This run uses the IHP SG13G2 PDK with a modified .lib file. The gates' delay, capacitance and power values were changed, so the results differ from those of the original IHP SG13G2. The other PDK files (.lef, .gds, wire RC) are unchanged.

[src/rtl/tpm_mgmt_pkg.sv]
// Shared TPM lifecycle constants, state encodings and the Startup decode.
package tpm_mgmt_pkg;

   // Command codes handled or routed by the lifecycle manager
   localparam logic [31:0] TPM_CC_HIERARCHY_CONTROL    = 32'h0000_0121;
   localparam logic [31:0] TPM_CC_INCREMENTAL_SELFTEST = 32'h0000_0142;
   localparam logic [31:0] TPM_CC_SELF_TEST            = 32'h0000_0143;
   localparam logic [31:0] TPM_CC_STARTUP              = 32'h0000_0144;
   localparam logic [31:0] TPM_CC_SHUTDOWN             = 32'h0000_0145;
   localparam logic [31:0] TPM_CC_GET_CAPABILITY       = 32'h0000_017A;
   localparam logic [31:0] TPM_CC_GET_TEST_RESULT      = 32'h0000_017C;

   // Response codes
   localparam logic [31:0] TPM_RC_SUCCESS    = 32'h0000_0000;
   localparam logic [31:0] TPM_RC_VALUE      = 32'h0000_0084;
   localparam logic [31:0] TPM_RC_INITIALIZE = 32'h0000_0100;
   localparam logic [31:0] TPM_RC_FAILURE    = 32'h0000_0101;
   localparam logic [31:0] TPM_RC_AUTH_TYPE  = 32'h0000_0124;

   // Permanent hierarchy handles
   localparam logic [31:0] TPM_RH_OWNER       = 32'h4000_0001;
   localparam logic [31:0] TPM_RH_ENDORSEMENT = 32'h4000_000B;
   localparam logic [31:0] TPM_RH_PLATFORM    = 32'h4000_000C;
   localparam logic [31:0] TPM_RH_PLATFORM_NV = 32'h4000_000D;

   // Startup/Shutdown types
   localparam logic [15:0] TPM_SU_CLEAR = 16'h0000;
   localparam logic [15:0] TPM_SU_STATE = 16'h0001;

   // Field offsets inside cmd_param
   localparam int HC_ENABLE_LSB = 1;
   localparam int HC_ENABLE_MSB = 32;
   localparam int HC_STATE_BIT  = 0;
   localparam int FULL_TEST_BIT = 0;
   localparam int SU_MSB        = 15;

   typedef enum logic [2:0] {
      OP_POWER_OFF   = 3'd0,
      OP_INIT        = 3'd1,
      OP_STARTUP     = 3'd2,
      OP_OPERATIONAL = 3'd3,
      OP_SELF_TEST   = 3'd4,
      OP_FAILURE     = 3'd5,
      OP_SHUTDOWN    = 3'd6
   } opState_t;

   typedef enum logic [2:0] {
      SU_DONE    = 3'd0,
      SU_RESET   = 3'd1,
      SU_RESTART = 3'd2,
      SU_RESUME  = 3'd3,
      SU_TYPE    = 3'd4
   } startupType_t;

   // Orderly state versus requested startup type; SU_TYPE marks an illegal pair
   function automatic startupType_t decodeStartup(input logic [15:0] orderly,
                                                  input logic [15:0] su);
      if (su == TPM_SU_CLEAR)
         return (orderly == TPM_SU_STATE) ? SU_RESTART : SU_RESET;
      else if ((su == TPM_SU_STATE) && (orderly == TPM_SU_STATE))
         return SU_RESUME;
      else
         return SU_TYPE;
   endfunction

endpackage

[src/rtl/tpm_hier_ctrl.sv]
// Hierarchy enable registers, HierarchyControl decode and Startup load.
module tpm_hier_ctrl
   import tpm_mgmt_pkg::*;
(
   input  logic        clock,
   input  logic        reset_n,
   input  logic        hcStrobe,
   input  logic        loadStrobe,
   input  logic        loadResume,
   input  logic [32:0] cmd_param,
   input  logic [31:0] auth_hierarchy,
   input  logic        nv_ph_enable_nv,
   input  logic        nv_sh_enable,
   input  logic        nv_eh_enable,
   output logic        hcAuthLocal,
   output logic [31:0] hcRc,
   output logic        ph_enable,
   output logic        ph_enable_nv,
   output logic        sh_enable,
   output logic        eh_enable
);

   logic [31:0] enableHandle;
   logic        yesNo;
   logic        phNext, phNvNext, shNext, ehNext;

   // Decode HierarchyControl into candidate enable values and its rc
   always_comb begin
      // NOTE: every output gets a default first so no path leaves a latch behind.
      enableHandle = cmd_param[HC_ENABLE_MSB:HC_ENABLE_LSB];
      yesNo        = cmd_param[HC_STATE_BIT];
      phNext       = ph_enable;
      phNvNext     = ph_enable_nv;
      shNext       = sh_enable;
      ehNext       = eh_enable;
      hcRc         = TPM_RC_VALUE;
      hcAuthLocal  = 1'b0;
      case (auth_hierarchy)
         TPM_RH_PLATFORM: begin
            hcAuthLocal = 1'b1;
            case (enableHandle)
               TPM_RH_ENDORSEMENT: begin ehNext   = yesNo; hcRc = TPM_RC_SUCCESS; end
               TPM_RH_OWNER:       begin shNext   = yesNo; hcRc = TPM_RC_SUCCESS; end
               TPM_RH_PLATFORM_NV: begin phNvNext = yesNo; hcRc = TPM_RC_SUCCESS; end
               TPM_RH_PLATFORM: begin
                  if (!yesNo) begin
                     phNext = 1'b0;
                     hcRc   = TPM_RC_SUCCESS;
                  end
               end
               default: hcRc = TPM_RC_VALUE;
            endcase
         end
         TPM_RH_OWNER: begin
            hcAuthLocal = 1'b1;
            hcRc        = TPM_RC_AUTH_TYPE;
            if ((enableHandle == TPM_RH_OWNER) && !yesNo) begin
               shNext = 1'b0;
               hcRc   = TPM_RC_SUCCESS;
            end
         end
         TPM_RH_ENDORSEMENT: begin
            hcAuthLocal = 1'b1;
            hcRc        = TPM_RC_AUTH_TYPE;
            if ((enableHandle == TPM_RH_ENDORSEMENT) && !yesNo) begin
               ehNext = 1'b0;
               hcRc   = TPM_RC_SUCCESS;
            end
         end
         default: hcAuthLocal = 1'b0;
      endcase
   end

   // Enable registers move only on a Startup load or a HierarchyControl strobe
   always_ff @(posedge clock or negedge reset_n) begin
      if (!reset_n) begin
         ph_enable    <= 1'b0;
         ph_enable_nv <= 1'b0;
         sh_enable    <= 1'b0;
         eh_enable    <= 1'b0;
      end else if (loadStrobe) begin
         // NOTE: non-blocking so every register samples pre-edge values together.
         ph_enable    <= 1'b1;
         ph_enable_nv <= loadResume ? nv_ph_enable_nv : 1'b1;
         sh_enable    <= loadResume ? nv_sh_enable    : 1'b1;
         eh_enable    <= loadResume ? nv_eh_enable    : 1'b1;
      end else if (hcStrobe) begin
         ph_enable    <= phNext;
         ph_enable_nv <= phNvNext;
         sh_enable    <= shNext;
         eh_enable    <= ehNext;
      end
   end

endmodule

[src/rtl/tpm_op_manager.sv]
// TPM lifecycle FSM with command handshake, execution forwarding and self-test watchdog.
module tpm_op_manager
   import tpm_mgmt_pkg::*;
#(
   parameter int               NUM_TESTS         = 40,
   parameter int               TEST_W            = 16,
   parameter int               LOC_W             = 8,
   parameter logic [LOC_W-1:0] PLATFORM_LOCALITY = 8'h01,
   parameter int               TEST_TIMEOUT      = 4096
) (
   input  logic              clock,
   input  logic              reset_n,
   input  logic              cmd_valid,
   output logic              cmd_ready,
   input  logic [31:0]       tpm_cc,
   input  logic [32:0]       cmd_param,
   input  logic [31:0]       auth_hierarchy,
   input  logic [LOC_W-1:0]  locality,
   input  logic [15:0]       orderly_in,
   output logic              exec_start,
   input  logic              exec_done,
   input  logic [31:0]       exec_rc,
   input  logic              exec_initialized,
   input  logic [TEST_W-1:0] tests_run,
   input  logic [TEST_W-1:0] tests_passed,
   input  logic [TEST_W-1:0] untested,
   input  logic              nv_ph_enable_nv,
   input  logic              nv_sh_enable,
   input  logic              nv_eh_enable,
   output logic              rsp_valid,
   output logic [31:0]       tpm_rc,
   output logic [2:0]        op_state,
   output logic [2:0]        startup_type,
   output logic              ph_enable,
   output logic              ph_enable_nv,
   output logic              sh_enable,
   output logic              eh_enable,
   output logic [15:0]       shutdown_save
);

   localparam int WD_W = $clog2(TEST_TIMEOUT + 1);

   opState_t     opState;
   startupType_t startupType, suType;
   logic         pending, fullTest;
   logic [WD_W-1:0] watchdog;
   logic         accept, isStartup, isSelfTest, hcLocalCmd, hcAuthLocal;
   logic         hcStrobe, suLoad, suValid, testMismatch, testComplete;
   logic [15:0]  orderlySrc;
   logic [31:0]  hcRc;

   assign op_state     = opState;
   assign startup_type = startupType;
   assign cmd_ready    = ((opState == OP_INIT) || (opState == OP_OPERATIONAL) ||
                          (opState == OP_FAILURE) || (opState == OP_SHUTDOWN)) &&
                         !pending && !rsp_valid;

   // Classify the offered command and the self-test outcome
   always_comb begin
      accept       = cmd_valid && cmd_ready;
      isStartup    = (tpm_cc == TPM_CC_STARTUP);
      isSelfTest   = (tpm_cc == TPM_CC_SELF_TEST) || (tpm_cc == TPM_CC_INCREMENTAL_SELFTEST);
      orderlySrc   = (opState == OP_SHUTDOWN) ? shutdown_save : orderly_in;
      suType       = decodeStartup(orderlySrc, cmd_param[SU_MSB:0]);
      suValid      = (suType != SU_TYPE);
      hcLocalCmd   = (tpm_cc == TPM_CC_HIERARCHY_CONTROL) &&
                     (locality == PLATFORM_LOCALITY) && hcAuthLocal;
      suLoad       = accept && isStartup && suValid &&
                     ((opState == OP_INIT) || (opState == OP_SHUTDOWN));
      hcStrobe     = accept && (opState == OP_OPERATIONAL) && hcLocalCmd;
      testMismatch = (tests_passed != tests_run);
      testComplete = fullTest ? (tests_passed == TEST_W'(NUM_TESTS)) : (untested == '0);
   end

   tpm_hier_ctrl u_hier (
      .clock           (clock),
      .reset_n         (reset_n),
      .hcStrobe        (hcStrobe),
      .loadStrobe      (suLoad),
      .loadResume      (suType == SU_RESUME),
      .cmd_param       (cmd_param),
      .auth_hierarchy  (auth_hierarchy),
      .nv_ph_enable_nv (nv_ph_enable_nv),
      .nv_sh_enable    (nv_sh_enable),
      .nv_eh_enable    (nv_eh_enable),
      .hcAuthLocal     (hcAuthLocal),
      .hcRc            (hcRc),
      .ph_enable       (ph_enable),
      .ph_enable_nv    (ph_enable_nv),
      .sh_enable       (sh_enable),
      .eh_enable       (eh_enable)
   );

   // Lifecycle FSM with registered response, forwarding pulse and watchdog
   always_ff @(posedge clock or negedge reset_n) begin
      if (!reset_n) begin
         opState       <= OP_POWER_OFF;
         startupType   <= SU_DONE;
         shutdown_save <= TPM_SU_CLEAR;
         tpm_rc        <= TPM_RC_SUCCESS;
         rsp_valid     <= 1'b0;
         exec_start    <= 1'b0;
         pending       <= 1'b0;
         fullTest      <= 1'b0;
         watchdog      <= '0;
      end else begin
         rsp_valid  <= 1'b0;
         exec_start <= 1'b0;
         case (opState)
            OP_POWER_OFF: opState <= OP_INIT;

            OP_INIT, OP_SHUTDOWN: begin
               if (accept) begin
                  if (isStartup) begin
                     startupType <= suType;
                     if (suValid) begin
                        opState    <= OP_STARTUP;
                        pending    <= 1'b1;
                        exec_start <= 1'b1;
                     end else begin
                        rsp_valid <= 1'b1;
                        tpm_rc    <= TPM_RC_VALUE;
                     end
                  end else begin
                     rsp_valid <= 1'b1;
                     tpm_rc    <= TPM_RC_INITIALIZE;
                  end
               end
            end

            OP_STARTUP: begin
               if (pending && exec_done) begin
                  pending   <= 1'b0;
                  rsp_valid <= 1'b1;
                  if (exec_initialized) begin
                     opState <= OP_OPERATIONAL;
                     tpm_rc  <= TPM_RC_SUCCESS;
                  end else begin
                     opState <= OP_INIT;
                     tpm_rc  <= exec_rc;
                  end
               end
            end

            OP_OPERATIONAL: begin
               if (accept) begin
                  if (hcLocalCmd) begin
                     rsp_valid <= 1'b1;
                     tpm_rc    <= hcRc;
                  end else if (isSelfTest) begin
                     opState    <= OP_SELF_TEST;
                     pending    <= 1'b1;
                     exec_start <= 1'b1;
                     fullTest   <= cmd_param[FULL_TEST_BIT];
                     watchdog   <= '0;
                  end else if (tpm_cc == TPM_CC_SHUTDOWN) begin
                     rsp_valid <= 1'b1;
                     if ((cmd_param[SU_MSB:0] == TPM_SU_CLEAR) ||
                         (cmd_param[SU_MSB:0] == TPM_SU_STATE)) begin
                        shutdown_save <= cmd_param[SU_MSB:0];
                        tpm_rc        <= TPM_RC_SUCCESS;
                        opState       <= OP_SHUTDOWN;
                     end else begin
                        tpm_rc <= TPM_RC_VALUE;
                     end
                  end else if (isStartup) begin
                     rsp_valid <= 1'b1;
                     tpm_rc    <= TPM_RC_INITIALIZE;
                  end else begin
                     pending    <= 1'b1;
                     exec_start <= 1'b1;
                  end
               end else if (pending && exec_done) begin
                  pending   <= 1'b0;
                  rsp_valid <= 1'b1;
                  tpm_rc    <= exec_rc;
               end
            end

            OP_SELF_TEST: begin
               if (pending && exec_done && testMismatch) begin
                  pending   <= 1'b0;
                  rsp_valid <= 1'b1;
                  tpm_rc    <= TPM_RC_FAILURE;
                  opState   <= OP_FAILURE;
               end else if (pending && exec_done && testComplete) begin
                  pending   <= 1'b0;
                  rsp_valid <= 1'b1;
                  tpm_rc    <= exec_rc;
                  opState   <= OP_OPERATIONAL;
               end else if (watchdog >= WD_W'(TEST_TIMEOUT - 1)) begin
                  watchdog  <= WD_W'(TEST_TIMEOUT);
                  pending   <= 1'b0;
                  rsp_valid <= 1'b1;
                  tpm_rc    <= TPM_RC_FAILURE;
                  opState   <= OP_FAILURE;
               end else begin
                  watchdog <= watchdog + 1'b1;
               end
            end

            OP_FAILURE: begin
               if (accept) begin
                  if ((tpm_cc == TPM_CC_GET_TEST_RESULT) || (tpm_cc == TPM_CC_GET_CAPABILITY)) begin
                     pending    <= 1'b1;
                     exec_start <= 1'b1;
                  end else begin
                     rsp_valid <= 1'b1;
                     tpm_rc    <= TPM_RC_FAILURE;
                  end
               end else if (pending && exec_done) begin
                  pending   <= 1'b0;
                  rsp_valid <= 1'b1;
                  tpm_rc    <= exec_rc;
               end
            end

            default: opState <= OP_FAILURE;
         endcase
      end
   end

endmodule
[config.mk]
export PLATFORM = ihp-sg13g2
export DESIGN_NAME = tpm_op_manager
export DESIGN_NICKNAME = d
export VERILOG_FILES = /design/src/rtl/tpm_mgmt_pkg.sv /design/src/rtl/tpm_hier_ctrl.sv /design/src/rtl/tpm_op_manager.sv
export SDC_FILE = /design/constraint.sdc
export NUM_CORES = 1
export LEC_CHECK = 0
export ABC_AREA = 1
export BUFFER_PORTS_ARGS = -buffer_cell sg13g2_buf_4
export CORE_MARGIN = 18
export CORE_UTILIZATION = 46
export DETAILED_ROUTE_END_ITERATION = 8
export LIB_FILES = /design/modified/sg13g2_stdcell_typ_1p20V_25C.lib
export PLACE_DENSITY = 0.78
export SLEW_MARGIN = 10
export SYNTH_ARGS = -nofsm -noshare
export SYNTH_HDL_FRONTEND = slang
export SYNTH_SLANG_ARGS = --single-unit
[constraint.sdc]
create_clock -name clock -period 1.7 [get_ports clock]
set_input_delay 0.34 -clock clock [delete_from_list [all_inputs] [get_ports clock]]
set_output_delay 0.34 -clock clock [all_outputs]
set_load 0.03 [all_outputs]
[ihp-sg13g2_excerpts/config.mk]
# From ihp-sg13g2/config.mk (excerpt)
# The design's config.mk overrides what is set with ?=.
export DONT_USE_CELLS += \
sg13g2_lgcp_1 \
sg13g2_sighold \
sg13g2_slgcp_1 \
sg13g2_dfrbp_2
export MIN_ROUTING_LAYER    ?= Metal2
export MAX_ROUTING_LAYER    ?= Metal5
[ihp-sg13g2_excerpts/tech.lef]
# From ihp-sg13g2/lef/sg13g2_tech.lef (excerpt)
LAYER Metal1
  TYPE ROUTING ;
  DIRECTION HORIZONTAL ;
  PITCH 0.42 ;
  WIDTH 0.16 ;
END Metal1
LAYER Metal2
  TYPE ROUTING ;
  DIRECTION VERTICAL ;
  PITCH 0.48 ;
  WIDTH 0.20 ;
END Metal2
LAYER Metal3
  TYPE ROUTING ;
  DIRECTION HORIZONTAL ;
  PITCH 0.42 ;
  WIDTH 0.20 ;
END Metal3
LAYER Metal4
  TYPE ROUTING ;
  DIRECTION VERTICAL ;
  PITCH 0.48 ;
  WIDTH 0.20 ;
END Metal4
LAYER Metal5
  TYPE ROUTING ;
  DIRECTION HORIZONTAL ;
  PITCH 0.42 ;
  WIDTH 0.20 ;
END Metal5
# From ihp-sg13g2/lef/sg13g2_stdcell.lef (excerpt)
SITE CoreSite
  CLASS CORE ;
  SIZE 0.48 BY 3.78 ;
END CoreSite
[ihp-sg13g2_excerpts/setRC.tcl]
# From ihp-sg13g2/setRC.tcl (excerpt)
# kohm/um and pF/um, for estimates until the routed wires are extracted.
set_layer_rc -layer Metal2 -resistance 2.53519E-03 -capacitance 1.69121E-04
set_layer_rc -layer Metal3 -resistance 1.54329E-03 -capacitance 1.82832E-04
set_layer_rc -layer Metal4 -resistance 6.31424E-04 -capacitance 1.66454E-04
set_layer_rc -layer Metal5 -resistance 6.84051E-04 -capacitance 8.57431E-05
set_wire_rc -signal -resistance 2.07259E-03 -capacitance 1.73072E-04
set_wire_rc -clock -resistance 2.48603E-03 -capacitance 1.44812E-04
[ihp-sg13g2_excerpts/modified/cells.lib]
/* modified .lib: these are not the original PDK's values */
/* An excerpt, not the whole library; the values are the modified ones that the flow read. Cells:
   for some kinds of gate, the type with the most instances after synthesis of the first run. Some
   cells of the worst setup path after layout of the first run are included. Delay tables are given
   for some arcs of that path, cut to the rows and columns near its slews and loads. Further tables
   are examples, with their first few index points only. Everything else is left out. */
/* /design/modified/sg13g2_stdcell_typ_1p20V_25C.lib (modified) */
library (sg13g2_stdcell_typ_1p20V_25C) {
  delay_model : table_lookup;
  capacitive_load_unit (1,pf);
  leakage_power_unit : "1pW";
  time_unit : "1ns";
  voltage_unit : "1V";
  nom_voltage : 1.2;
  power_lut_template (POWER_7x7ds1) {
    variable_1 : input_transition_time;
    variable_2 : total_output_net_capacitance;
  }
  lu_table_template (TIMING_DELAY_7x7ds1) {
    variable_1 : input_net_transition;
    variable_2 : total_output_net_capacitance;
  }
  power_lut_template (passive_POWER_7x1ds1) {
    variable_1 : input_transition_time;
  }
  cell (sg13g2_a21oi_1) {
    area : 9.072;
    cell_leakage_power : 90.4368;
    pin (Y) {
      direction : "output";
      function : "!((A1*A2)+B1)";
    }
    pin (A1) {
      direction : "input";
      capacitance : 0.00250155;
    }
    pin (A2) {
      direction : "input";
      capacitance : 0.00253108;
    }
    pin (B1) {
      direction : "input";
      capacitance : 0.00238898;
    }
  }
  cell (sg13g2_a21oi_2) {
    area : 14.5152;
    pin (Y) {
      direction : "output";
      function : "!((A1*A2)+B1)";
      timing () {
        related_pin : "A1";
        timing_sense : negative_unate;
        timing_type : combinational;
        cell_rise (TIMING_DELAY_7x7ds1) {
          index_1 ("0.0186, 0.0966");
          index_2 ("0.001, 0.0468, 0.078");
          values ( \
            "0.0661683, 0.276706, 0.416953", \
            "0.104312, 0.326884, 0.467844" \
          );
        }
      }
    }
    pin (A1) {
      direction : "input";
      capacitance : 0.00482482;
    }
    pin (A2) {
      direction : "input";
      capacitance : 0.00504663;
    }
    pin (B1) {
      direction : "input";
      capacitance : 0.00468129;
    }
  }
  cell (sg13g2_and2_1) {
    area : 9.072;
    cell_leakage_power : 111.464;
    pin (X) {
      direction : "output";
      function : "(A*B)";
      timing () {
        related_pin : "A";
        timing_sense : positive_unate;
        timing_type : combinational;
        cell_rise (TIMING_DELAY_7x7ds1) {
          index_1 ("0.0186, 0.0966, 0.174");
          index_2 ("0.001, 0.0234");
          values ( \
            "0.0722643, 0.147239", \
            "0.107351, 0.183387", \
            "0.130376, 0.207313" \
          );
        }
      }
    }
    pin (A) {
      direction : "input";
      capacitance : 0.00249171;
    }
    pin (B) {
      direction : "input";
      capacitance : 0.0024854;
    }
  }
  cell (sg13g2_buf_1) {
    area : 7.2576;
    cell_leakage_power : 67.2934;
    pin (X) {
      direction : "output";
      function : "A";
    }
    pin (A) {
      direction : "input";
      capacitance : 0.00262553;
    }
  }
  cell (sg13g2_buf_2) {
    area : 9.072;
    pin (X) {
      direction : "output";
      function : "A";
      timing () {
        related_pin : "A";
        timing_sense : positive_unate;
        timing_type : combinational;
        cell_rise (TIMING_DELAY_7x7ds1) {
          index_1 ("0.0186, 0.0966, 0.174");
          index_2 ("0.001, 0.0468");
          values ( \
            "0.0622358, 0.140084", \
            "0.103794, 0.182843", \
            "0.130684, 0.211376" \
          );
        }
      }
    }
    pin (A) {
      direction : "input";
      capacitance : 0.00303834;
    }
  }
  cell (sg13g2_dfrbpq_1) {
    area : 48.9888;
    cell_leakage_power : 403.308;
    pin (Q) {
      direction : "output";
      function : "IQ";
    }
    pin (CLK) {
      direction : "input";
      capacitance : 0.00246502;
      internal_power () {
        rise_power (passive_POWER_7x1ds1) {
          index_1 ("0.0186, 0.0966");
          values ( \
            "0.0135876, 0.0131124" \
          );
        }
      }
    }
    pin (D) {
      direction : "input";
      capacitance : 0.00126346;
    }
    pin (RESET_B) {
      direction : "input";
      capacitance : 0.00452713;
    }
    ff (IQ,IQN) {
      clear : "RESET_B'";
      clocked_on : "CLK";
      next_state : "D";
    }
  }
  cell (sg13g2_dfrbpq_2) {
    area : 50.8032;
    pin (Q) {
      direction : "output";
      function : "IQ";
      timing () {
        related_pin : "CLK";
        timing_sense : non_unate;
        timing_type : rising_edge;
        cell_rise (TIMING_DELAY_7x7ds1) {
          index_1 ("0.0186, 0.0966");
          index_2 ("0.001, 0.0468");
          values ( \
            "0.232796, 0.332551", \
            "0.284989, 0.384731" \
          );
        }
      }
    }
    pin (CLK) {
      direction : "input";
      capacitance : 0.00247336;
    }
    pin (D) {
      direction : "input";
      capacitance : 0.00126672;
    }
    pin (RESET_B) {
      direction : "input";
      capacitance : 0.00456634;
    }
    ff (IQ,IQN) {
      clear : "RESET_B'";
      clocked_on : "CLK";
      next_state : "D";
    }
  }
  cell (sg13g2_inv_1) {
    area : 5.4432;
    cell_leakage_power : 66.7834;
    pin (Y) {
      direction : "output";
      function : "!(A)";
    }
    pin (A) {
      direction : "input";
      capacitance : 0.00349829;
    }
  }
  cell (sg13g2_inv_2) {
    area : 7.2576;
    pin (Y) {
      direction : "output";
      function : "!(A)";
      timing () {
        related_pin : "A";
        timing_sense : negative_unate;
        timing_type : combinational;
        cell_fall (TIMING_DELAY_7x7ds1) {
          index_1 ("0.0186, 0.0966, 0.174");
          index_2 ("0.001, 0.0468, 0.078");
          values ( \
            "0.0318372, 0.131867, 0.195327", \
            "0.0629613, 0.215738, 0.285274", \
            "0.0790504, 0.27819, 0.359926" \
          );
        }
      }
    }
    pin (A) {
      direction : "input";
      capacitance : 0.00692335;
    }
  }
  cell (sg13g2_mux2_1) {
    area : 18.144;
    cell_leakage_power : 201.998;
    pin (X) {
      direction : "output";
      function : "(!S*A0)+(S*A1)";
      timing () {
        related_pin : "A0";
        timing_sense : positive_unate;
        timing_type : combinational;
        cell_rise (TIMING_DELAY_7x7ds1) {
          index_1 ("0.0186, 0.0966");
          index_2 ("0.001, 0.0234");
          values ( \
            "0.0925374, 0.175255", \
            "0.134134, 0.217242" \
          );
        }
      }
    }
    pin (A0) {
      direction : "input";
      capacitance : 0.00294738;
    }
    pin (A1) {
      direction : "input";
      capacitance : 0.00305769;
    }
    pin (S) {
      direction : "input";
      capacitance : 0.00535333;
    }
  }
  cell (sg13g2_nand2_1) {
    area : 7.2576;
    cell_leakage_power : 85.3079;
    pin (Y) {
      direction : "output";
      function : "!(A*B)";
      internal_power () {
        related_pin : "B";
        rise_power (POWER_7x7ds1) {
          index_1 ("0.0186, 0.0966");
          index_2 ("0.001, 0.0234, 0.039");
          values ( \
            "0.00164961, 0.00177438, 0.00175351", \
            "0.0015206, 0.00165926, 0.00166365" \
          );
        }
      }
    }
    pin (A) {
      direction : "input";
      capacitance : 0.00277049;
    }
    pin (B) {
      direction : "input";
      capacitance : 0.002859;
    }
  }
  cell (sg13g2_nand2_2) {
    area : 10.8864;
    pin (Y) {
      direction : "output";
      function : "!(A*B)";
      timing () {
        related_pin : "A";
        timing_sense : negative_unate;
        timing_type : combinational;
        cell_fall (TIMING_DELAY_7x7ds1) {
          index_1 ("0.0966, 0.174, 0.3294");
          index_2 ("0.001, 0.0468");
          values ( \
            "0.0764028, 0.266719", \
            "0.0949213, 0.323174", \
            "0.119847, 0.411995" \
          );
        }
      }
    }
    pin (A) {
      direction : "input";
      capacitance : 0.00536796;
    }
    pin (B) {
      direction : "input";
      capacitance : 0.0054846;
    }
  }
  cell (sg13g2_nor2_1) {
    area : 7.2576;
    cell_leakage_power : 68.8265;
    pin (Y) {
      direction : "output";
      function : "!(A+B)";
      internal_power () {
        related_pin : "B";
        rise_power (POWER_7x7ds1) {
          index_1 ("0.0186, 0.0966");
          index_2 ("0.001, 0.0234, 0.039");
          values ( \
            "0.00201821, 0.00239569, 0.00239796", \
            "0.00194284, 0.00216684, 0.00219893" \
          );
        }
      }
    }
    pin (A) {
      direction : "input";
      capacitance : 0.00255417;
    }
    pin (B) {
      direction : "input";
      capacitance : 0.00245201;
    }
  }
  cell (sg13g2_nor2_2) {
    area : 10.8864;
    pin (Y) {
      direction : "output";
      function : "!(A+B)";
      timing () {
        related_pin : "A";
        timing_sense : negative_unate;
        timing_type : combinational;
        cell_fall (TIMING_DELAY_7x7ds1) {
          index_1 ("0.0186, 0.0966");
          index_2 ("0.001, 0.0234");
          values ( \
            "0.0234084, 0.0503087", \
            "0.048401, 0.0910463" \
          );
        }
      }
    }
    pin (A) {
      direction : "input";
      capacitance : 0.00487479;
    }
    pin (B) {
      direction : "input";
      capacitance : 0.00470763;
    }
  }
  cell (sg13g2_o21ai_1) {
    area : 9.072;
    cell_leakage_power : 160.833;
    pin (Y) {
      direction : "output";
      function : "!((A1+A2)*B1)";
      timing () {
        related_pin : "A1";
        timing_sense : negative_unate;
        timing_type : combinational;
        cell_rise (TIMING_DELAY_7x7ds1) {
          index_1 ("0.0186, 0.0966");
          index_2 ("0.001, 0.0234");
          values ( \
            "0.0935781, 0.313078", \
            "0.133488, 0.358445" \
          );
        }
      }
    }
    pin (A1) {
      direction : "input";
      capacitance : 0.00380985;
    }
    pin (A2) {
      direction : "input";
      capacitance : 0.00377488;
    }
    pin (B1) {
      direction : "input";
      capacitance : 0.00362688;
    }
  }
  cell (sg13g2_xnor2_1) {
    area : 14.5152;
    cell_leakage_power : 157.761;
    pin (Y) {
      direction : "output";
      function : "!(A^B)";
      timing () {
        related_pin : "A";
        timing_sense : non_unate;
        timing_type : combinational;
        cell_rise (TIMING_DELAY_7x7ds1) {
          index_1 ("0.0186, 0.0966");
          index_2 ("0.001, 0.0234, 0.039");
          values ( \
            "0.056028, 0.192007, 0.284637", \
            "0.0843959, 0.22514, 0.318145" \
          );
        }
      }
    }
    pin (A) {
      direction : "input";
      capacitance : 0.00652128;
    }
    pin (B) {
      direction : "input";
      capacitance : 0.00590244;
    }
  }
}
The following results are with the modified .lib, not the original.
### After elaboration in Yosys (flattened, before gate mapping)

Index checks and enable logic that the tools add are counted.

| word-level totals | value |
|---|---|
| register bits after elaboration | 75 |
| latch bits | 0 |
| RAM bits | 0 |
| memory bits (read-only) | 0 |
| input bits | 209 |
| word-level logic and storage cells | 234 |
| memories | 0 |

| cells by class | value |
|---|---|
| add/subtract/negate cells | 1 |
| multiply operators | 0 |
| divide/modulo/power cells | 0 |
| order comparisons | 1 |
| equality and inequality tests | 52 |
| shift-type cells | 0 |
| muxes and demuxes | 113 |
| bitwise operators | 3 |
| reductions and logical operators | 51 |

Operator list:

| cell | number |
|---|---|
| $mux 32 | 16 |
| $eq 32x31->1 const B | 7 |
| $eq 32x9->1 const B | 7 |
| $pmux 32 s5 | 1 |
| $pmux 32 s3 | 1 |
| $mux 13 | 6 |
| $pmux 32 s2 | 1 |
| $mux 1 | 60 |
| $mux 3 | 14 |
| $eq 16x1->1 const B | 2 |
| $logic_not 16->1 | 2 |
| $pmux 13 s2 | 1 |
| $ne 3x2->1 const B | 7 |
| $mux 9 | 2 |
| $ne 2x2->1 const B | 9 |
| $pmux 3 s6 | 1 |
| $eq 16x6->1 const B | 1 |
| $logic_and 1x1->1 | 16 |
| $mux 16 | 1 |
| $mux 8 | 2 |
| $ne 16x16->1 | 1 |
| $ne 4x4->1 const B | 4 |
| $reduce_and 4->1 | 4 |
| $add 13x1->13 const B | 1 |
| other kinds (26) | 54 |

### Longest topological paths before layout

Gate-level depths: netlist of the first run.

| depth | value |
|---|---|
| depth after elaboration | 12 |
| gate-level depth with buffers | 18 |
| gate-level depth less buffers | 16 |

### Hierarchy

A second synthesis of the first run with hierarchy kept.

| unflattened totals | value |
|---|---|
| cell total of the unflattened synthesis | 1051 |
| area, all modules | 11840.7 µm² |

Modules (own cells, without submodules):

| module | instances | cells each | area each (µm²) | seq. area each (µm²) |
|---|---|---|---|---|
| tpm_op_manager | 1 | 864 | 10131.5 | 3478.2 |
| tpm_hier_ctrl | 1 | 187 | 1709.2 | 196.0 |

### Worst setup path before layout of the first run

OpenSTA, ideal clock, no wires.

| timing path | value |
|---|---|
| path type | register -> register |
| start point | reg opState[1] (netlist: op_state[1]) |
| end point | reg watchdog[9] |
| setup time | 173 ps |
| arrival | 1915 ps |
| required time | 1527 ps |
| path slack | -388 ps |
| stages on the path, launching flop included | 16 |
| path buffers | 3 |
| cell sequence | dfrbpq_1 > buf_8 > nor2_2 > nand2b_2 > nor2_2 > nor2_2 > nor3_2 > nand2_2 > a21oi_2 > inv_2 > nor2_2 > buf_8 > buf_16 > nor2_2 > a21oi_2 > inv_2 |

| between the ends | value |
|---|---|
| longest elaborated chain between the ends | 9 |
| elaborated cells between the ends (all ways) | 19 |
| classes of those cells | eq/ne: 10; mux: 1; reduce/logical: 8 |

Ends and longest elaborated chain:

| item | line | text |
|---|---|---|
| start, declared | tpm_op_manager.sv:43 | `opState_t opState;` |
| start signal, assigned | tpm_op_manager.sv:97 | `opState <= OP_POWER_OFF;` |
| start signal, assigned | tpm_op_manager.sv:110 | `OP_POWER_OFF: opState <= OP_INIT;` |
| start signal, assigned | tpm_op_manager.sv:117 | `opState <= OP_STARTUP;` |
| $eq 3x1->1 or $eq 3x2->1 (tied branches) | tpm_op_manager.sv:54, tpm_op_manager.sv:109 |  |
| $logic_or 1x1->1 (2 in series) | tpm_op_manager.sv:54 | `assign cmd_ready = ((opState == OP_INIT) \|\| (opState == OP_OPERATIONAL) \|\|` |
| $logic_or 1x1->1 | tpm_op_manager.sv:55 | `(opState == OP_FAILURE) \|\| (opState == OP_SHUTDOWN)) &&` |
| $logic_and 1x1->1 | tpm_op_manager.sv:55 |  |
| $logic_and 1x1->1 | tpm_op_manager.sv:56 | `!pending && !rsp_valid;` |
| $logic_and 1x1->1 | tpm_op_manager.sv:60 | `accept = cmd_valid && cmd_ready;` |
| $ne 2x2->1 (no source line) | n/a |  |
| $reduce_and 6->1 (no source line) | n/a |  |
| end signal, assigned | tpm_op_manager.sv:192 | `watchdog <= WD_W'(TEST_TIMEOUT);` |
| end signal, assigned | tpm_op_manager.sv:198 | `watchdog <= watchdog + 1'b1;` |
| end, declared | tpm_op_manager.sv:46 | `logic [WD_W-1:0] watchdog;` |

Parallel ways exist; a longest one is shown, timed or not.
A chain may end at the register's enable or synchronous reset.

### Worst setup path in the final report of the first run

Ends and elaborated chain as after synthesis.

### The excerpt's cells in the synthesized netlist of the first run

Instances and area:

| cell type | number | area of all instances (µm²) |
|---|---|---|
| nor2_1 | 244 | 1770.9 |
| nand2_1 | 93 | 675.0 |
| inv_1 | 88 | 479.0 |
| dfrbpq_1 | 75 | 3674.2 |
| a21oi_1 | 71 | 644.1 |
| xnor2_1 | 26 | 377.4 |
| buf_1 | 16 | 116.1 |
| a21oi_2 | 10 | 145.2 |
| nor2_2 | 9 | 98.0 |
| nand2_2 | 8 | 87.1 |
| o21ai_1 | 8 | 72.6 |
| and2_1 | 4 | 36.3 |
| buf_2 | 4 | 36.3 |
| inv_2 | 4 | 29.0 |
| mux2_1 | 2 | 36.3 |
| other types (14) | 240 | 2480.3 |
| all cells | 902 | 10757.6 |

### Slew, load and delay along the final worst setup path of the first run

Extracted parasitics: loads include the wires, and delays are computed at the effective capacitance, not at the whole load.

| launch | value |
|---|---|
| path type | register -> register |
| launch clock arrival | 0.3470 ns |

Arcs:

| cell type | timing arc | edge in and out | input wire delay (ns) | slew at the input (ns) | load (pF) | cell delay (ns) |
|---|---|---|---|---|---|---|
| dfrbpq_2 | CLK to Q | rise to rise | 0.0000 | 0.0308 | 0.0223 | 0.2872 |
| nor2_2 | A to Y | rise to fall | 0.0001 | 0.0793 | 0.0083 | 0.0556 |
| nand2b_2 | A_N to Y | fall to fall | 0.0000 | 0.0343 | 0.0136 | 0.1890 |
| nor2_2 | A to Y | fall to rise | 0.0002 | 0.0934 | 0.0095 | 0.0889 |
| nor2_2 | A to Y | rise to fall | 0.0001 | 0.0615 | 0.0140 | 0.0576 |
| nor3_2 | C to Y | fall to rise | 0.0003 | 0.0399 | 0.0194 | 0.1349 |
| nand2_2 | A to Y | rise to fall | 0.0003 | 0.1519 | 0.0179 | 0.1697 |
| buf_2 | A to X | fall to fall | 0.0001 | 0.1308 | 0.0111 | 0.1353 |
| a21oi_2 | A1 to Y | fall to rise | 0.0001 | 0.0368 | 0.0104 | 0.1190 |
| inv_2 | A to Y | rise to fall | 0.0001 | 0.1119 | 0.0054 | 0.0818 |
| nor2_2 | B to Y | fall to rise | 0.0000 | 0.0544 | 0.0362 | 0.1510 |
| buf_2 | A to X | rise to rise | 0.0005 | 0.1621 | 0.0241 | 0.1669 |
| nor2_2 | B to Y | rise to fall | 0.0003 | 0.0692 | 0.0062 | 0.0412 |
| a21oi_2 | B1 to Y | fall to rise | 0.0001 | 0.0492 | 0.0086 | 0.1140 |
| inv_2 | A to Y | rise to fall | 0.0001 | 0.0992 | 0.0020 | 0.0670 |

| end of the path | value |
|---|---|
| arrival | 2.2083 ns |
| required time | 1.8844 ns |
| path slack | -0.3239 ns |

The following results are with the modified .lib, not the original.
==> results of run 1 <==
-- where the power goes --
part           internal (mW)  switching [mW]
sequential              3.23          0.0973
clock                   1.38           0.599
combinational          0.906           0.782
-- state kept, by name (all words and copies together), names as in the netlist --
signal / flops
shutdown_save: 16
startup_type: 3
u_hier.ph_enable_nv: 1
watchdog: 13
pending: 1
u_hier.sh_enable: 1
tpm_rc: 32
u_hier.eh_enable: 1
exec_start: 1
fullTest: 1
rsp_valid: 1
u_hier.ph_enable: 1
op_state: 3
-- cell type report --
cell class / count / share of cell area (%)
timing repair buffer: 470 / 33.8
clock buffer: 22 / 4.58
multi-input combinational: 699 / 37.0
inverter: 94 / 3.21
sequential: 75 / 21.5
-- cells in the mapped netlist (all sizes together) --
| cell | count |
|---|---|
| nor2b | 140 |
| dfrbpq | 75 |
| nor2 | 253 |
| o21ai | 8 |
| mux2 | 2 |
| a21oi | 81 |
| nand2b | 7 |
| xnor2 | 26 |
| a21o | 1 |
| inv | 94 |
| and2 | 4 |
| nand4 | 2 |
| buf | 34 |
| nor4 | 15 |
| nand3 | 12 |
| nand2 | 101 |
| nor3 | 47 |
-- worst paths after layout --
kind | end | cells after the start | startpoint
setup / recovery | watchdog[9] | 14 | op_state[1]
min in group clock | u_hier.sh_enable | 5 | nv_sh_enable
hold reg to reg | watchdog[11] | 2 | watchdog[11]
max in group asynchronous | tpm_rc[29] | 3 | reset_n
hold / removal | watchdog[10] | 1 | reset_n
setup reg to reg | watchdog[9] | 14 | op_state[1]
-- routing by layer --
metal   track usage, %  vias up
Metal2            28.6     2973
Metal3            17.0      179
Metal4           0.225        0
Metal1               -     3776
Metal5               0        -
-- cells by family (layout without fill, tap and decap cells) --
family          Yosys count  after routing  share of synthesized area (%)
flops                    75             75                           34.2
compound gates           90             90                           8.13
simple gates            581            581                           44.5
buf+inv                 128            586                           9.36
mux                       2              2                          0.337
xor+xnor                 26             26                           3.51
-- repair_timing --
item | in CTS | in global routing
endpoints found under the setup margin | 75 | 76
setup buffers | 8 | 12
pin swaps | 14 | 13
resized for setup | 27 | 57
-- placed cells by master, fill, tap and decap left out, types with 4 or more instances in the layout --
master,Yosys,final
buf_4,3,274
nor2_1,244,216
buf_1,16,157
nor2b_1,131,125
nand2_1,93,85
inv_1,88,82
dfrbpq_1,75,71
a21oi_1,71,62
nor2_2,9,37
nor3_1,43,36
xnor2_1,26,26
buf_2,4,25
a21oi_2,10,19
buf_8,10,18
buf_16,1,18
nand2_2,8,16
nor2b_2,9,15
nor4_1,15,14
nand3_1,12,12
nor3_2,4,11
inv_2,4,9
o21ai_1,8,8
nand2b_1,6,5
and2_1,4,4
dfrbpq_2,0,4
-- metrics by stage --
stage | power, mW | hold WS [ps] | worst slack (ps) | area (µm²)
after floorplan | 4.18 | 363 | -283 | 10800
after global placement | 4.86 | 380 | -431 | 15800
after detailed placement | 4.89 | 400 | -465 | 15800
after CTS | 6.92 | 229 | -344 | 16800
after global routing | 7.28 | 221 | -449 | 17200
final | 7.00 | 238 | -324 | 17200
-- worst max-delay path: stages, from the launching register on --
cell and delay (ps):
dfrbpq_2 290, nor2_2 60, nand2b_2 190, nor2_2 90, nor2_2 60, nor3_2 130, nand2_2 170, buf_2 140
a21oi_2 120, inv_2 80, nor2_2 150, buf_2 170, nor2_2 40, a21oi_2 110, inv_2 70
==> impl_metrics.json, run 1 <==
{
  "status": "complete, but fails checks",
  "violations": "fanout limit, setup timing",
  "finalSetupViolCount": 75,
  "portBuffers": 269,
  "critPathMaxFanout": 5,
  "yosysSeqAreaShare_pct": 34.2,
  "clk_latency_ps": 350,
  "die_area_um2": 35700,
  "holdBufCountCts": 0,
  "antenna_found_initial": 0,
  "synth_nets": 1111,
  "criticalPathCategory": "reg2reg",
  "num_rows": 40,
  "worstMarginPinSlew_ps": 259,
  "max-vdd-ir-drop_uv": 10200,
  "htreeDepth": 4,
  "num_vias": 6928,
  "drv_fanout": 1,
  "ys_warn_count": 1,
  "drc": 0,
  "top_layer": "Metal4",
  "core_um2": 23100,
  "finalClockSkew_ps": 4.81,
  "die_h_um": 189,
  "dp_hpwl_mm": 25.4,
  "die-width_um": 189,
  "start_kind": "flop",
  "wl_metal4_mm": 1.16,
  "gp_congestion": 0.608,
  "cp_data_required_time_ps": 1880,
  "period_minus_slack_ps": 2020,
  "postRouteAntennaNets": 0,
  "n_antenna_cell": 0,
  "taps": 0,
  "grtUsageTotal_pct": 11.1,
  "fin_ws_ps": -324,
  "synthDistinctLibCells": 29,
  "num-fill-cells": 1109,
  "synth_top_area_share_pct": 34.2,
  "critPathArrivalTime_ps": 2210,
  "syn-instance-count": 902,
  "synthTopCellsByArea": "dfrbpq_1 34%, nor2_1 16%, nor2b_1 11%, nand2_1 6.3%, a21oi_1 6.0%",
  "route.metal3.wl_mm": 12.6,
  "cp-end-kind": "flop",
  "netlist_area_um2": 10800,
  "drt-total-wl_mm": 30.2,
  "dr.pass1.iters": 5,
  "leakagePower_nw": 436,
  "grt_max_degree": 17,
  "avgSynthCellArea_um2": 11.9,
  "clockRootBuffer": "buf_8",
  "metal2_length_mm": 16.4,
  "ioPinCount": 270,
  "drt_first_iter_violations": 377,
  "grt.overflow.total": 0,
  "r2r_slack_ps": -320,
  "viasPerCell": 5.09,
  "hold_violations": 0,
  "fmax_ghz": 0.494,
  "multi_input_area_um2": 6340,
  "clk_pin_slew_worst_paths_ps": 30,
  "relSlewSlack_pct": 89.7,
  "pwr_density_cell_nw_per_um2": 408,
  "clk_path_buf_depth": 2,
  "layout-drive-gt1-share_pct": 33.2,
  "nets": 1566,
  "cts_sinks": 75,
  "drv_cap": 0,
  "grt_pass1_vias": 7040,
  "rsz0062_at_grt": "true",
  "min_path_type": "in2async",
  "ys_ff_latch": 75,
  "instances_no_fill": 1360,
  "wl_per_cell_um": 22.2,
  "period_share_pct": 119,
  "yosysTopAreaCell": "dfrbpq_1",
  "cts_buffers": 17,
  "grt_pass1_wl_mm": 45.9,
  "final_util_pct": 74.4,
  "ff_latch_area_um2": 3680,
  "finalSetupTns_ps": -17210,
  "place_inst": 1318,
  "area_growth_pct": 59.5,
  "initial_core_util_pct": 46.6,
  "slew_violations": 0,
  "cts_tree": "done"
}
Note: power is estimated with default switching activity, not from simulation.
==> run 2: changes to the inputs <==
--- a/config.mk
+++ b/config.mk
@@ -7,7 +7,6 @@
 export LEC_CHECK = 0
 export ABC_AREA = 1
 export BUFFER_PORTS_ARGS = -buffer_cell sg13g2_buf_4
-export CORE_MARGIN = 18
 export CORE_UTILIZATION = 46
 export DETAILED_ROUTE_END_ITERATION = 8
 export LIB_FILES = /design/modified/sg13g2_stdcell_typ_1p20V_25C.lib
The following results are with the modified .lib, not the original.
==> run 2 against run 1 <==
Effect of this change:
- the run still ends with fanout limit, setup timing unresolved
- sequential power about the same
- count of clock-buffer cells in the layout is 10 higher
- worst setup slack better by 20 ps
- first-iteration DRC count shrank 16%
- worst hold slack better by 100 ps
- combinational power up 4%
- sequential share of layout area is 0.26 points lower
- critical path type unchanged
- largest power group unchanged
==> impl_metrics.json, run 2 (synthesis results as in run 1) <==
{
  "status": "complete, but fails checks",
  "violations": "fanout limit, setup timing",
  "gp_congestion": 0.598,
  "postRouteAntennaNets": 0,
  "criticalPathCategory": "reg2reg",
  "drv_fanout": 1,
  "cp-end-kind": "flop",
  "mostFrequentLayoutCells": "277 x buf_4, 218 x nor2_1, 180 x buf_1",
  "rr_startpoint": "op_state[2]",
  "grt.overflow.total": 0,
  "grt_max_degree": 17,
  "instances_no_fill": 1382,
  "die_area_um2": 35300,
  "core_um2": 23100,
  "cts_tree": "done",
  "drt_first_iter_violations": 317,
  "finalSetupTns_ps": -18160,
  "nets": 1578,
  "rsz0062_at_grt": "true",
  "final_util_pct": 75.2,
  "fmax_ghz": 0.499,
  "portBuffers": 269,
  "viasPerCell": 5.01,
  "taps": 0,
  "grtUsageTotal_pct": 11.5,
  "largest_register_ffs": 32,
  "num_rows": 40,
  "area_growth_pct": 61.4,
  "drt-total-wl_mm": 30.5,
  "cp_data_required_time_ps": 1880,
  "slew_violations": 0,
  "period_minus_slack_ps": 2000,
  "finalPower_mw": 7.16,
  "fin_ws_ps": -304,
  "n_antenna_cell": 0,
  "die_h_um": 188,
  "worstMarginPinSlew_ps": 254,
  "drc": 0,
  "layout_commonest_cell": "buf_4",
  "dr.pass1.iters": 5,
  "start_kind": "flop",
  "pwr_density_cell_nw_per_um2": 412,
  "clk_latency_ps": 360,
  "cts_sinks": 75,
  "place_inst": 1331,
  "leakagePower_nw": 427,
  "dp_hpwl_mm": 25.5,
  "largestRegisters": "tpm_rc x32, shutdown_save x16, watchdog x13",
  "drv_cap": 0,
  "critPathMaxFanout": 6,
  "clk_pin_slew_worst_paths_ps": 30,
  "wl_per_cell_um": 22.0,
  "cts_buffers": 17,
  "htreeDepth": 4,
  "dp_worst_setup_slack_ps": -476,
  "num-fill-cells": 1087,
  "hold_violations": 0,
  "min-delay-start": "nv_sh_enable",
  "finalClockSkew_ps": 11.7,
  "num_vias": 6924,
  "startpoint": "op_state[2]",
  "die-width_um": 188,
  "ioPinCount": 270,
  "max-vdd-ir-drop_uv": 9320,
  "relSlewSlack_pct": 89.9,
  "min_path_type": "in2reg",
  "critPathArrivalTime_ps": 2180,
  "grt_pass1_vias": 7288,
  "layout-drive-gt1-share_pct": 32.3,
  "antenna_found_initial": 0,
  "initial_core_util_pct": 46.6,
  "grt_pass1_wl_mm": 47.6,
  "period_share_pct": 118,
  "clockRootBuffer": "buf_8",
  "clk_path_buf_depth": 2,
  "multi_input_area_um2": 6330,
  "finalSetupViolCount": 76,
  "regMostFlops": "tpm_rc",
  "ff_latch_area_um2": 3680
}
[run 2: cell count changes in the layout (fill, tap and decap cells not counted), moves of 3 or more]
cell / change
buf_1: +23
buf_2: -7
a21oi_1: -3
a21oi_2: +3
buf_4: +3
buf_8: +3
[run 2: final cells by class]
| class | instances | share of cell area (%) |
|---|---|---|
| inverters | 94 | 3.17 |
| flip-flops and latches | 75 | 21.2 |
| clock buffers | 32 | 4.94 |
| repair buffers | 482 | 34.2 |
| multi-input cells | 699 | 36.5 |
[run 2: power breakdown]
part	switching, mW	internal [mW]	total, mW
clock network	0.628	1.44	2.07
registers	0.0956	3.23	3.33
logic	0.810	0.952	1.76
[run 2: routing by layer]
layer   routed length, µm  up-vias  global-route usage (%)
Metal1                  -     3810                       -
Metal2              16900     2989                    29.7
Metal3              12600      125                    17.5
Metal4                967        0                   0.239
Metal5                  0        -                       0
[run 2: worst max-delay path, cell delays in order (launching register included)]
cell and delay (ps):
dfrbpq_2 290, nor2_2 50, nand2b_2 180, nor2_2 100, nor2_2 70, nor3_2 140, buf_8 140, nand2_2 110
buf_8 130, nor3_2 90, nor2b_2 50, nand3_1 70, buf_2 110, buf_8 110, buf_8 90, nor2b_1 30
nor2_1 60
[run 2: worst paths after layout]
kind,end,slack [ps],cells after the start
worst max-delay path,tpm_rc[3],-300,16
worst min-delay path,u_hier.sh_enable,340,5
worst max register to register,tpm_rc[3],-300,16
worst min register to register,u_hier.sh_enable,390,2
max in group asynchronous,tpm_rc[12],820,4
min in group asynchronous,watchdog[9],370,2
[run 2: timing repair]
item / 4_1_cts / 5_1_grt
setup buffers: 18 / 7
endpoints found under the setup margin: 75 / 76
pin swaps: 16 / 11
hold buffers: 0 / 0
gates resized for setup: 46 / 36
[run 2: metrics by stage]
stage / instance area, µm² / hold WS [ps]
after floorplan: 10800 / 363
after global placement: 15900 / 375
after detailed placement: 15900 / 383
after CTS: 17100 / 317
after global routing: 17400 / 325
final: 17400 / 341
==> run 3: changes to the inputs <==
--- a/config.mk
+++ b/config.mk
@@ -7,10 +7,10 @@
 export LEC_CHECK = 0
 export ABC_AREA = 1
 export BUFFER_PORTS_ARGS = -buffer_cell sg13g2_buf_4
-export CORE_UTILIZATION = 46
+export CORE_UTILIZATION = 51
 export DETAILED_ROUTE_END_ITERATION = 8
 export LIB_FILES = /design/modified/sg13g2_stdcell_typ_1p20V_25C.lib
-export PLACE_DENSITY = 0.78
+export PLACE_DENSITY = 0.82
 export SLEW_MARGIN = 10
 export SYNTH_ARGS = -nofsm -noshare
 export SYNTH_HDL_FRONTEND = slang
==> constraint.sdc (replaced) <==
create_clock -name clock -period 1.9 [get_ports clock]
set_input_delay 0.38 -clock clock [delete_from_list [all_inputs] [get_ports clock]]
set_output_delay 0.38 -clock clock [all_outputs]
set_load 0.03 [all_outputs]
The following results are with the modified .lib, not the original.
==> run 3 against run 2 <==
Effect of this change:
- the run still ends with fanout limit, setup timing unresolved
- maximum frequency up 3.5%
- clock power is 10% lower
- final area decreased by 2.7%
- clock skew fell by 2.0 ps
- worst hold slack worse by 70 ps
- worst setup slack improved by 270 ps
- via count decreased by 2.6%
- routed wire length grew 0.45%
- core utilization grew 5.9 points
- register-to-register slack better by 270 ps
- final cell count is 4.8% lower
==> impl_metrics.json, run 3 (synthesis results as in run 1) <==
{
  "dp_worst_setup_slack_ps": -267,
  "nets": 1513,
  "portBuffers": 269,
  "slew_violations": 0,
  "cts_buffers": 17,
  "instances_no_fill": 1315,
  "wl_per_cell_um": 23.3,
  "cp_num_buf_inv": 4,
  "drt_first_iter_violations": 411,
  "postRouteAntennaNets": 0,
  "num_rows": 38,
  "cp-end-kind": "flop",
  "viasPerCell": 5.13,
  "area_growth_pct": 57.0,
  "drv_fanout": 1,
  "grt_pass1_wl_mm": 46.7,
  "layout-drive-gt1-share_pct": 34.8,
  "cts_sinks": 75,
  "gp_congestion": 0.601,
  "die-width_um": 180,
  "taps": 0,
  "p_comb_share_pct": 24.2,
  "htreeDepth": 4,
  "sw_frac_of_total_pct": 21.9,
  "clockRootBuffer": "buf_8",
  "worstPathCellList": "nor2_2 > nand2b_2 > nor2_2 > nor2_2 > nor3_2 > buf_2 > buf_2 > nand3_1 > nor2_2 > buf_8 > buf_8 > nor3_2 > nor2b_1 > nand2_1",
  "switchingPower_mw": 1.39,
  "mostFrequentLayoutCells": "278 x buf_4, 218 x nor2_1, 116 x nor2b_1",
  "clk_pin_slew_worst_paths_ps": 30,
  "finalClockSkew_ps": 9.74,
  "finalPower_mw": 6.38,
  "layout_commonest_cell": "buf_4",
  "crit_path_top_delay_cell": "dfrbpq_2",
  "violations": "fanout limit, setup timing",
  "power_frac_clock_pct": 29.1,
  "rsz0062_at_grt": "true",
  "period_share_pct": 102,
  "grt_max_degree": 17,
  "place_inst": 1273,
  "grt_pass1_vias": 6979,
  "slowest_delay_ps": 290,
  "ff_latch_area_um2": 3680,
  "largestRegisters": "tpm_rc x32, shutdown_save x16, watchdog x13",
  "holdWs_ps": 271,
  "die_area_um2": 32500,
  "core_um2": 20800,
  "finalSetupTns_ps": -367,
  "dp_hpwl_mm": 25.1,
  "relSlewSlack_pct": 89.8,
  "ioPinCount": 270,
  "grtUsageTotal_pct": 12.3,
  "cts_tree": "done",
  "leakagePower_nw": 327,
  "die_h_um": 180,
  "largest_register_ffs": 32,
  "drt-total-wl_mm": 30.6,
  "crit_top_cell": "nor2_2",
  "holdBufCountCts": 0,
  "num-fill-cells": 868,
  "drc": 0,
  "sequentialPowerShare_pct": 46.7,
  "initial_core_util_pct": 51.7,
  "num_vias": 6747,
  "clk_path_buf_depth": 2,
  "cp_data_required_time_ps": 2070,
  "hold_violations": 0,
  "regMostFlops": "tpm_rc",
  "status": "complete, but fails checks",
  "critPathArrivalTime_ps": 2110,
  "clk_latency_ps": 360,
  "multi_input_area_um2": 6370,
  "r2r_slack_ps": -40,
  "internal_power_mw": 4.99,
  "path_delay_family": "simple AND/OR/NAND/NOR gates",
  "worstMarginPinSlew_ps": 256,
  "antenna_found_initial": 0,
  "drv_cap": 0,
  "critPathMaxFanout": 8,
  "grt.overflow.total": 0,
  "n_antenna_cell": 0,
  "max-vdd-ir-drop_uv": 18300,
  "criticalPathCategory": "reg2reg",
  "fin_ws_ps": -36.6,
  "start_kind": "flop",
  "pwr_density_cell_nw_per_um2": 378,
  "period_minus_slack_ps": 1940,
  "dr.pass1.iters": 4,
  "min_path_type": "in2reg",
  "fmax_ghz": 0.516,
  "finalSetupViolCount": 22
}
-- run 3: changes by cell type in the layout (fill, tap and decap cells not counted), sizes merged --
| cell | before | now |
|---|---|---|
| buf | 514 | 447 |
-- run 3: cell type report --
cell class | instances | area share [%]
timing repair buffer | 417 | 32.2
sequential | 75 | 21.8
multi-input combinational | 699 | 37.7
inverter | 94 | 3.28
clock buffer | 30 | 5.00
-- run 3: per-layer routing --
layer / track usage (%) / vias up / wire length, µm
Metal1: - / 3673 / -
Metal2: 31.9 / 2929 / 16900
Metal3: 18.8 / 145 / 12800
Metal4: 0.0549 / 0 / 882
Metal5: 0 / - / 0
-- run 3: repair_timing --
action	in CTS	in global routing
pin swaps	3	30
setup buffers	1	13
resized for setup	9	101
setup endpoints to repair	36	66
-- run 3: worst paths after layout --
check,from,end,cells past startpoint
setup / recovery,op_state[2],u_hier.ph_enable_nv,14
hold / removal,cmd_param[0],fullTest,2
setup reg to reg,op_state[2],u_hier.ph_enable_nv,14
hold reg to reg,shutdown_save[4],shutdown_save[4],1
max in group asynchronous,reset_n,tpm_rc[22],3
min in group asynchronous,reset_n,shutdown_save[14],1
-- run 3: through the flow --
step | util, % | cell area (µm²)
after floorplan | - | 10800
after global placement | 74.0 | 15400
after detailed placement | 74.0 | 15400
after CTS | 78.3 | 16300
after global routing | 81.1 | 16900
final | 81.1 | 16900
-- run 3: power groups by stage --
stage          logic [mW]  registers [mW]  clock network, mW
2_1_floorplan       0.614            3.11                  0
3_3_place_gp         1.28            3.00                  0
3_5_place_dp         1.32            3.00                  0
4_1_cts              1.36            2.98               1.87
5_1_grt              1.68            2.99               1.94
6_report             1.55            2.98               1.86
